<file path="src/rtl/pwm_pin_dac.sv">
// pwm_pin_dac: PWM pin driver for the frequency generator's sample stream,
// with soft-start/soft-mute ramping of the duty between 0 and mid-scale.
module pwm_pin_dac #(
  parameter int PWM_BITS  = 10,
  parameter int RAMP_STEP = 1
) (
  input  logic        clk,
  input  logic        rst_n,
  input  logic        enable,
  input  logic [15:0] sample_in,
  output logic        pwm_out,
  output logic        period_strobe,
  output logic [1:0]  state
);
  typedef enum logic [1:0] {IDLE = 2'd0, RAMP_UP = 2'd1, RUN = 2'd2, MUTE = 2'd3} state_e;
  localparam logic [PWM_BITS:0] MID  = (PWM_BITS+1)'(2 ** (PWM_BITS - 1));
  localparam logic [PWM_BITS:0] STEP = (PWM_BITS+1)'(RAMP_STEP);
  state_e              state_q, state_d;
  logic [PWM_BITS-1:0] cnt_q, cnt_d, duty_q, duty_d, target;
  logic [PWM_BITS:0]   up;
  logic [15:0]         u;
  logic                boundary, pwm_q, pwm_d, unused_lsbs;
  // Offset binary puts silence at mid-scale; only the top bits set the duty.
  assign u           = sample_in ^ 16'h8000;
  assign target      = u[15 -: PWM_BITS];
  assign unused_lsbs = ^u[15-PWM_BITS:0];
  assign up          = {1'b0, duty_q} + STEP;
  assign boundary    = (state_q != IDLE) && (&cnt_q);
  assign pwm_d       = (state_q != IDLE) && (cnt_q < duty_q);
  always_comb begin
    state_d = state_q;
    duty_d  = duty_q;
    cnt_d   = (state_q == IDLE) ? '0 : cnt_q + PWM_BITS'(1);
    case (state_q)
      IDLE: begin
        duty_d  = '0;
        state_d = enable ? RAMP_UP : IDLE;
      end
      RAMP_UP: if (boundary) begin
        state_d = !enable ? MUTE : (up >= MID) ? RUN : RAMP_UP;
        duty_d  = !enable ? duty_q : (up >= MID) ? MID[PWM_BITS-1:0] : up[PWM_BITS-1:0];
      end
      RUN: if (boundary) begin
        state_d = enable ? RUN : MUTE;
        duty_d  = enable ? target : duty_q;
      end
      MUTE: if (boundary) begin
        // Re-enable resumes the ramp from wherever the fade-out had reached.
        if (enable) state_d = RAMP_UP;
        else if ({1'b0, duty_q} <= STEP) begin
          state_d = IDLE;
          duty_d  = '0;
          cnt_d   = '0;
        end else duty_d = duty_q - STEP[PWM_BITS-1:0];
      end
    endcase
  end
  always_ff @(posedge clk or negedge rst_n) begin
    if (!rst_n) begin
      state_q <= IDLE;
      cnt_q   <= '0;
      duty_q  <= '0;
      pwm_q   <= 1'b0;
    end else begin
      state_q <= state_d;
      cnt_q   <= cnt_d;
      duty_q  <= duty_d;
      pwm_q   <= pwm_d;
    end
  end
  assign pwm_out       = pwm_q;
  assign period_strobe = boundary;
  assign state         = state_q;
endmodule

</file>
<file path="config.mk">
export PLATFORM = asap7
export DESIGN_NAME = pwm_pin_dac
export DESIGN_NICKNAME = d
export VERILOG_FILES = /design/src/rtl/pwm_pin_dac.sv
export SDC_FILE = /design/constraint.sdc
export NUM_CORES = 1
export LEC_CHECK = 0
export ABC_CLOCK_PERIOD_IN_PS = 231
export BUFFER_PORTS_ARGS = -buffer_cell BUFx2_ASAP7_75t_R
export CORE_ASPECT_RATIO = 1.75
export CORE_MARGIN = 1
export CORE_UTILIZATION = 53
export CORNER = BC
export DETAILED_ROUTE_END_ITERATION = 8
export PLACE_DENSITY = 0.85
export SLEW_MARGIN = 20
export SYNTH_ARGS = -nofsm -noshare
export SYNTH_HDL_FRONTEND = slang
export SYNTH_SLANG_ARGS = --single-unit
export TNS_END_PERCENT = 20
</file>
<file path="constraint.sdc">
# times in ps, capacitances in fF
create_clock -name clk -period 231 [get_ports clk]
set_clock_uncertainty 20 [all_clocks]
set_input_delay 46.2 -clock clk [delete_from_list [all_inputs] [get_ports clk]]
set_output_delay 46.2 -clock clk [all_outputs]
set_load 1 [all_outputs]
</file>
==> metrics.txt, run 1 <==
# TYPE chip_impl_metric gauge
chip_impl_metric{name="synth_seq_cells",unit=""} 23
chip_impl_metric{name="worst_slack_on_hold_paths",unit="ps"} 6.79
chip_impl_metric{name="ir_worst_vdd",unit="µV"} 7190
chip_impl_info{name="grt_setup_unrepaired",value="yes"} 1
chip_impl_metric{name="synth_largest_type_area_fraction",unit="%"} 31.3
chip_impl_metric{name="final.min_clock_period",unit="ps"} 239
chip_impl_metric{name="m3WireLength",unit="µm"} 333
chip_impl_info{name="synth-main-ff-cell",value="DFFASRHQNx1"} 1
chip_impl_info{name="mostFrequentLayoutCell",value="BUFx3"} 1
chip_impl_metric{name="total_half_perimeter_wirelength_after_legalization_and_detailed_placement",unit="µm"} 432
chip_impl_info{name="worstPathCellList",value="OR4x1, OR3x1, AOI211x1, BUFx3"} 1
chip_impl_metric{name="worst_setup_hold_path_clk_slew",unit="ps"} 31
chip_impl_metric{name="placedCellCount",unit=""} 327
chip_impl_metric{name="setup_slack",unit="ps"} -7.76
chip_impl_metric{name="grt_start_max_net_pins",unit=""} 24
chip_impl_metric{name="fmax",unit="GHz"} 4.19
chip_impl_metric{name="synthesis.area",unit="µm²"} 27.8
chip_impl_metric{name="floorplan.rows",unit=""} 35
chip_impl_metric{name="hold_viol_final",unit=""} 0
chip_impl_info{name="path_delay_family",value="simple AND/OR/NAND/NOR gates"} 1
chip_impl_metric{name="crit_arrival",unit="ps"} 173
chip_impl_metric{name="worstMarginPinSlew",unit="ps"} 79.0
chip_impl_metric{name="die_w",unit="µm"} 7.48
chip_impl_info{name="yosys.area.top_type",value="DFFASRHQNx1"} 1
chip_impl_metric{name="path_buf_inv",unit=""} 1
chip_impl_metric{name="max-slew-margin-rel",unit="%"} 75.3
chip_impl_metric{name="via_count_of_the_first_global_routing_pass",unit=""} 2184
chip_impl_metric{name="die_height",unit="µm"} 11.6
chip_impl_metric{name="setup_viol_count_final",unit=""} 1
chip_impl_metric{name="ys.warnings.count",unit=""} 1
chip_impl_info{name="worst-setup-path-type",value="flip-flop to primary output"} 1
chip_impl_metric{name="setup_total_negative_slack",unit="ps"} -7.76
chip_impl_metric{name="area.growth.synth_to_final",unit="%"} 21.6
chip_impl_metric{name="final-instance-count-excl-fill",unit=""} 339
chip_impl_metric{name="clkLatencyLatePin",unit="ps"} 37
chip_impl_metric{name="synthArstFlopShare",unit="%"} 100
chip_impl_info{name="worst_hold_path_type",value="input pin to asynchronous set/reset pin"} 1
chip_impl_metric{name="initialDrtViolationCount",unit=""} 82
chip_impl_metric{name="drt-total-wl",unit="µm"} 549
chip_impl_metric{name="synth_cells",unit=""} 209
chip_impl_metric{name="portBuffers",unit=""} 16
chip_impl_metric{name="final_nets",unit=""} 289
chip_impl_metric{name="firstDrtPassIters",unit=""} 4
chip_impl_metric{name="p_per_area",unit="mW/mm²"} 15600
chip_impl_info{name="crit_path_top_delay_cell",value="DFFASRHQNx1"} 1
chip_impl_metric{name="starting_utilization_of_the_core_area",unit="%"} 54.5
chip_impl_metric{name="max-cap-violations",unit=""} 0
chip_impl_metric{name="timing.critical_path.fanout_max",unit=""} 3
chip_impl_metric{name="critical-path-max-stage-delay",unit="ps"} 51
chip_impl_info{name="failing_checks",value="setup timing"} 1
chip_impl_metric{name="antenna_violating_nets_post_route",unit=""} 0
chip_impl_metric{name="tritoncts.num_buffers",unit=""} 3
chip_impl_info{name="tritoncts",value="built"} 1
chip_impl_metric{name="num_io_pins",unit=""} 23
chip_impl_metric{name="timing.final.max_slew_violations",unit=""} 0
chip_impl_metric{name="globalRouteTotalUtil",unit="%"} 7.96
chip_impl_metric{name="power.leakage",unit="nW"} 21.2
chip_impl_metric{name="yosysUniqueCellTypes",unit=""} 43
chip_impl_metric{name="period_share",unit="%"} 103
chip_impl_metric{name="drt-vias-per-instance",unit=""} 6.49
chip_impl_metric{name="layout-drive-gt1-share",unit="%"} 41.3
chip_impl_metric{name="drc",unit=""} 0
chip_impl_metric{name="postSynthAreaPerCell",unit="µm²"} 0.133
chip_impl_metric{name="cts_max_level",unit=""} 1
chip_impl_info{name="outcome",value="finished, violations left"} 1
chip_impl_metric{name="first_pass_grt_wire_length",unit="µm"} 933
chip_impl_metric{name="fp.coreArea",unit="µm²"} 51.0
chip_impl_info{name="layout.cells.most_common_list",value="BUFx3 (33), DFFASRHQNx1 (23), TIEHIx1 (23), BUFx2 (19), INVx1 (17)"} 1
chip_impl_metric{name="post-route-util",unit="%"} 66.3
chip_impl_metric{name="clock_path_buffers",unit=""} 2
chip_impl_metric{name="dieArea",unit="µm²"} 86.6
chip_impl_metric{name="dr_total_vias",unit=""} 2199
chip_impl_info{name="synth_top_cells_by_area",value="DFFASRHQNx1 (31%), AND3x1 (5.0%), AO21x1 (4.4%)"} 1
chip_impl_info{name="crit_path_start_kind",value="flip-flop"} 1
chip_impl_info{name="worst_setup_path_end_kind",value="primary output"} 1
chip_impl_metric{name="route.detailed.wl_per_inst",unit="µm"} 1.62
chip_impl_metric{name="drt-m2-wl",unit="µm"} 157
chip_impl_metric{name="seq_area_frac_synth",unit="%"} 31.3
chip_impl_metric{name="cts_sinks",unit=""} 23
chip_impl_metric{name="routabilityCongestion",unit=""} 0.493
chip_impl_metric{name="required",unit="ps"} 165
chip_impl_metric{name="globalRoute.totalOverflow",unit=""} 0
chip_impl_metric{name="insertedDiodeCount",unit=""} 0
chip_impl_metric{name="wl_m4",unit="µm"} 40
chip_impl_info{name="clock_tree_root_driver_cell",value="BUFx2"} 1
-- sequential cells by signal, indices dropped and copies added (netlist names) --
name,flops
cnt_q,10
duty_q,10
state,2
pwm_out,1
-- worst paths after layout --
kind	slack [ps]	to	startpoint	cells after the start
max in group asynchronous	165	cnt_q[5]$_DFF_PN0_	rst_n	2
max	-8	period_strobe	cnt_q[1]$_DFF_PN0_	4
min	7	duty_q[1]$_DFFE_PN0P_	rst_n	2
min in group clk	14	duty_q[8]$_DFFE_PN0P_	sample_in[14]	4
min reg2reg	33	duty_q[9]$_DFFE_PN0P_	duty_q[9]$_DFFE_PN0P_	1
max reg2reg	6	duty_q[4]$_DFFE_PN0P_	state[1]$_DFFE_PN0P_	5
-- stage by stage --
| stage | power (mW) | instance area, µm² | worst slack (ps) |
|---|---|---|---|
| final | 0.529 | 33.8 | -7.76 |
| after floorplan | 0.372 | 28.8 | -11.4 |
| after detailed placement | 0.413 | 32.7 | 9.26 |
| after global placement | 0.409 | 32.7 | 11.4 |
| after global routing | 0.547 | 33.8 | -15.1 |
| after CTS | 0.530 | 33.8 | -6.86 |
-- where the power goes --
part           leakage (nW)  switching (mW)  total [mW]  internal, mW
clock                 0.359          0.0458      0.0929        0.0471
combinational          18.3           0.115       0.258         0.144
sequential             2.51          0.0217       0.178         0.156
-- logic make-up after synthesis --
kind of cell / synth area share [%]
simple gates: 26.3
compound gates: 28.1
buf+inv: 9.28
flops: 31.3
xor+xnor: 3.46
fa+ha+maj: 1.42
other cells: 0.157
-- final cells by class --
cell class	instances	area, µm²
clock buffer	4	0.452
inverter	18	0.802
fill	284	17.2
sequential	23	8.72
multi-input combinational	150	16.5
tap	70	2.04
timing repair buffer	51	4.34
tie	23	1.01
-- repair_timing --
item                                    in CTS  in global routing
endpoints found under the hold margin       23                  0
hold buffers                                 1                  0
setup buffers                                7                  0
resized for setup                            1                  0
pin swaps                                    3                  0
gates cloned                                 0                  0
endpoints found under the setup margin       1                  1
-- layer usage --
layer | share of wire [%] | global-route usage (%)
M2 | 29 | 14.7
M3 | 61 | 19.8
M4 | 7.3 | 0.842
M5 | 3.1 | 2.53
M6 | 0 | 0
M7 | 0 | 0
-- synth_stat cells, types with 2 or more instances --
| cell type | instances |
|---|---|
| BUFx6f | 3 |
| OA21x2 | 7 |
| NAND2x1 | 14 |
| INVx1 | 17 |
| AOI21x1 | 5 |
| AO222x2 | 3 |
| BUFx3 | 3 |
| OA211x2 | 5 |
| AND4x2 | 3 |
| MAJx2 | 3 |
| NOR2x1 | 7 |
| AO22x1 | 6 |
| AOI22x1 | 3 |
| OR4x1 | 4 |
| AO221x1 | 6 |
| OR5x1 | 2 |
| AOI211x1 | 2 |
| AND2x2 | 7 |
| AND4x1 | 2 |
| AND3x1 | 16 |
| OR3x1 | 7 |
| BUFx2 | 8 |
| XNOR2x2 | 3 |
| OAI21x1 | 5 |
| XOR2x2 | 3 |
| AO21x1 | 14 |
| DFFASRHQNx1 | 23 |
| OA22x2 | 2 |
| OR2x2 | 11 |
| BUFx4f | 2 |
-- worst register-to-register path: cells and delay by family, from the launching register on --
kind / cells / stage delay [ps]
AND/OR/NAND/NOR: 2 / 72
AO/OA/AOI/OAI: 3 / 62
flip-flops: 1 / 59
Note: power is estimated with default switching activity, not from simulation.
==> inputs of run 2 (changes only) <==
--- a/config.mk
+++ b/config.mk
@@ -13,6 +13,7 @@
 export CORNER = BC
 export DETAILED_ROUTE_END_ITERATION = 8
 export PLACE_DENSITY = 0.85
+export SKIP_CTS_REPAIR_TIMING = 1
 export SLEW_MARGIN = 20
 export SYNTH_ARGS = -nofsm -noshare
 export SYNTH_HDL_FRONTEND = slang
==> run 2 against run 1 <==
Critical path depth unchanged. Critical path type unchanged. The run still ends with setup timing unresolved. Via count fell by 0.32%. Sequential power increased by 4%. Clock power grew 0.8%. Worst hold slack got worse by 2.2 ps. Wire length decreased by 1.6%. Fmax fell by 5.5%. Utilization down 0.34 points. Final cell count shrank 0.59%. Setup slack worse by 14 ps. Sequential share of layout area grew 0.13 points.
==> metrics.txt, run 2 (synthesized netlist as in run 1, its figures left out) <==
# TYPE chip_impl_metric gauge
chip_impl_metric{name="seqCellArea",unit="µm²"} 8.72
chip_impl_metric{name="dr_total_vias",unit=""} 2192
chip_impl_metric{name="fmax",unit="GHz"} 3.96
chip_impl_metric{name="dieArea",unit="µm²"} 86.6
chip_impl_metric{name="area.growth.synth_to_final",unit="%"} 21.0
chip_impl_metric{name="max-slew-margin-rel",unit="%"} 75.2
chip_impl_metric{name="globalRouteTotalUtil",unit="%"} 7.70
chip_impl_info{name="grt_setup_unrepaired",value="yes"} 1
chip_impl_metric{name="nFillCells",unit=""} 281
chip_impl_metric{name="initialDrtViolationCount",unit=""} 67
chip_impl_metric{name="worst_setup_hold_path_clk_slew",unit="ps"} 31
chip_impl_metric{name="ir_worst_vdd",unit="µV"} 7440
chip_impl_metric{name="final_nets",unit=""} 287
chip_impl_metric{name="antenna_violating_nets_post_route",unit=""} 0
chip_impl_metric{name="drt-vias-per-instance",unit=""} 6.50
chip_impl_metric{name="route.detailed.wl_per_inst",unit="µm"} 1.60
chip_impl_metric{name="clkLatencyLatePin",unit="ps"} 37
chip_impl_metric{name="final_cell_area",unit="µm²"} 33.7
chip_impl_info{name="worst_r2r_startpoint",value="state[1]$_DFFE_PN0P_"} 1
chip_impl_metric{name="multi_input_comb_area",unit="µm²"} 16.5
chip_impl_metric{name="routabilityCongestion",unit=""} 0.493
chip_impl_metric{name="portBuffers",unit=""} 16
chip_impl_metric{name="cts_sinks",unit=""} 23
chip_impl_info{name="clock_tree_root_driver_cell",value="BUFx2"} 1
chip_impl_info{name="worstPathCellList",value="OR4x1, OR3x1, AOI211x1, BUFx3"} 1
chip_impl_info{name="tritoncts",value="built"} 1
chip_impl_metric{name="layout-drive-gt1-share",unit="%"} 40.8
chip_impl_metric{name="insertedDiodeCount",unit=""} 0
chip_impl_metric{name="worst_slack_on_hold_paths",unit="ps"} 4.63
chip_impl_metric{name="final-instance-count-excl-fill",unit=""} 337
chip_impl_info{name="failing_checks",value="setup timing"} 1
chip_impl_metric{name="floorplan.rows",unit=""} 35
chip_impl_metric{name="setup_slack",unit="ps"} -21.5
chip_impl_metric{name="setup_total_negative_slack",unit="ps"} -21.5
chip_impl_info{name="worst_setup_path_end_kind",value="primary output"} 1
chip_impl_metric{name="cts_max_level",unit=""} 1
chip_impl_info{name="mostFrequentLayoutCell",value="BUFx3"} 1
chip_impl_metric{name="placedCellCount",unit=""} 327
chip_impl_metric{name="total_half_perimeter_wirelength_after_legalization_and_detailed_placement",unit="µm"} 432
chip_impl_metric{name="post-route-util",unit="%"} 66.0
chip_impl_metric{name="timing.critical_path.fanout_max",unit=""} 5
chip_impl_metric{name="drt-total-wl",unit="µm"} 540
chip_impl_metric{name="starting_utilization_of_the_core_area",unit="%"} 54.5
chip_impl_metric{name="p_per_area",unit="mW/mm²"} 15600
chip_impl_metric{name="grt_start_max_net_pins",unit=""} 24
chip_impl_metric{name="crit_arrival",unit="ps"} 186
chip_impl_metric{name="max-cap-violations",unit=""} 0
chip_impl_metric{name="globalRoute.totalOverflow",unit=""} 0
chip_impl_info{name="outcome",value="finished, violations left"} 1
chip_impl_metric{name="num_io_pins",unit=""} 23
chip_impl_metric{name="r2r_cells",unit=""} 5
chip_impl_metric{name="first_pass_grt_wire_length",unit="µm"} 902
chip_impl_info{name="worst_hold_path_type",value="input pin to asynchronous set/reset pin"} 1
chip_impl_metric{name="tritoncts.num_buffers",unit=""} 3
chip_impl_info{name="worstReg2RegEnd",value="duty_q[4]$_DFFE_PN0P_"} 1
chip_impl_metric{name="via_count_of_the_first_global_routing_pass",unit=""} 2138
chip_impl_info{name="worst-setup-path-type",value="flip-flop to primary output"} 1
chip_impl_info{name="crit_path_start_kind",value="flip-flop"} 1
chip_impl_metric{name="clock_path_buffers",unit=""} 2
chip_impl_metric{name="detailed_place.area",unit="µm²"} 32.7
chip_impl_info{name="worstSetupStartpoint",value="cnt_q[6]$_DFF_PN0_"} 1
chip_impl_metric{name="power.leakage",unit="nW"} 21.0
chip_impl_metric{name="dpl_worst_slack",unit="ps"} 9.26
chip_impl_metric{name="worstMarginPinSlew",unit="ps"} 79.4
chip_impl_metric{name="hold_viol_final",unit=""} 0
chip_impl_metric{name="timing.final.max_slew_violations",unit=""} 0
chip_impl_metric{name="setup_viol_count_final",unit=""} 1
chip_impl_metric{name="fp.coreArea",unit="µm²"} 51.0
chip_impl_metric{name="die_height",unit="µm"} 11.6
chip_impl_metric{name="worst-r2r-setup-slack",unit="ps"} 6
chip_impl_metric{name="final.min_clock_period",unit="ps"} 253
chip_impl_metric{name="die_w",unit="µm"} 7.48
chip_impl_metric{name="finalPower",unit="mW"} 0.524
chip_impl_metric{name="period_share",unit="%"} 109
chip_impl_info{name="timing.critical_path.to",value="period_strobe"} 1
chip_impl_metric{name="firstDrtPassIters",unit=""} 4
chip_impl_info{name="layout.cells.most_common_list",value="BUFx3 (31), DFFASRHQNx1 (23), TIEHIx1 (23), BUFx2 (19), INVx1 (17)"} 1
chip_impl_info{name="crit_path_top_delay_cell",value="DFFASRHQNx1"} 1
chip_impl_metric{name="drc",unit=""} 0
chip_impl_metric{name="required",unit="ps"} 165
chip_impl_metric{name="critical-path-max-stage-delay",unit="ps"} 58
[run 2: worst max-delay path, delay by kind of cell (launching register included)]
kind / cells / cell delay [ps]
buffers and inverters: 1 / 15
AO/OA/AOI/OAI: 1 / 12
AND/OR/NAND/NOR: 2 / 65
flip-flops: 1 / 58
[run 2: per-layer routing]
metal / vias to the layer above / track usage, % / routed length [µm]
M2: 1205 / 14.2 / 161
M7: - / 0 / 0
M1: 850 / - / -
M4: 18 / 0.842 / 33
M3: 119 / 19.1 / 327
M6: 0 / 0 / 0
M5: 0 / 2.53 / 18
[run 2: worst min-delay path by stage]
stage                       startpoint               endpoint  slack, ps  depth (start not counted)
finish                           rst_n  duty_q[1]$_DFFE_PN0P_          5                          2
global route                     rst_n  duty_q[1]$_DFFE_PN0P_          6                          2
CTS                              rst_n      pwm_out$_DFF_PN0_         -4                          1
detailed placement  cnt_q[7]$_DFF_PN0_     cnt_q[7]$_DFF_PN0_         30                          1
global placement    cnt_q[7]$_DFF_PN0_     cnt_q[7]$_DFF_PN0_         29                          1
floorplan                        rst_n     cnt_q[0]$_DFF_PN0_          9                          0
[run 2: report_power, final]
group          total (mW)  switching, mW  internal, mW  leakage [nW]
clock              0.0936         0.0464        0.0471         0.359
combinational       0.245          0.104         0.140          18.2
sequential          0.186         0.0295         0.156          2.51
total               0.524          0.180         0.344          21.0
[run 2: area by class of cell]
type	instances	area share, %
Multi-Input combinational cell	150	48.9
Sequential cell	23	25.9
Timing Repair Buffer	49	12.4
Tap cell	70	6.06
Tie cell	23	2.99
Inverter	18	2.38
Clock buffer	4	1.34
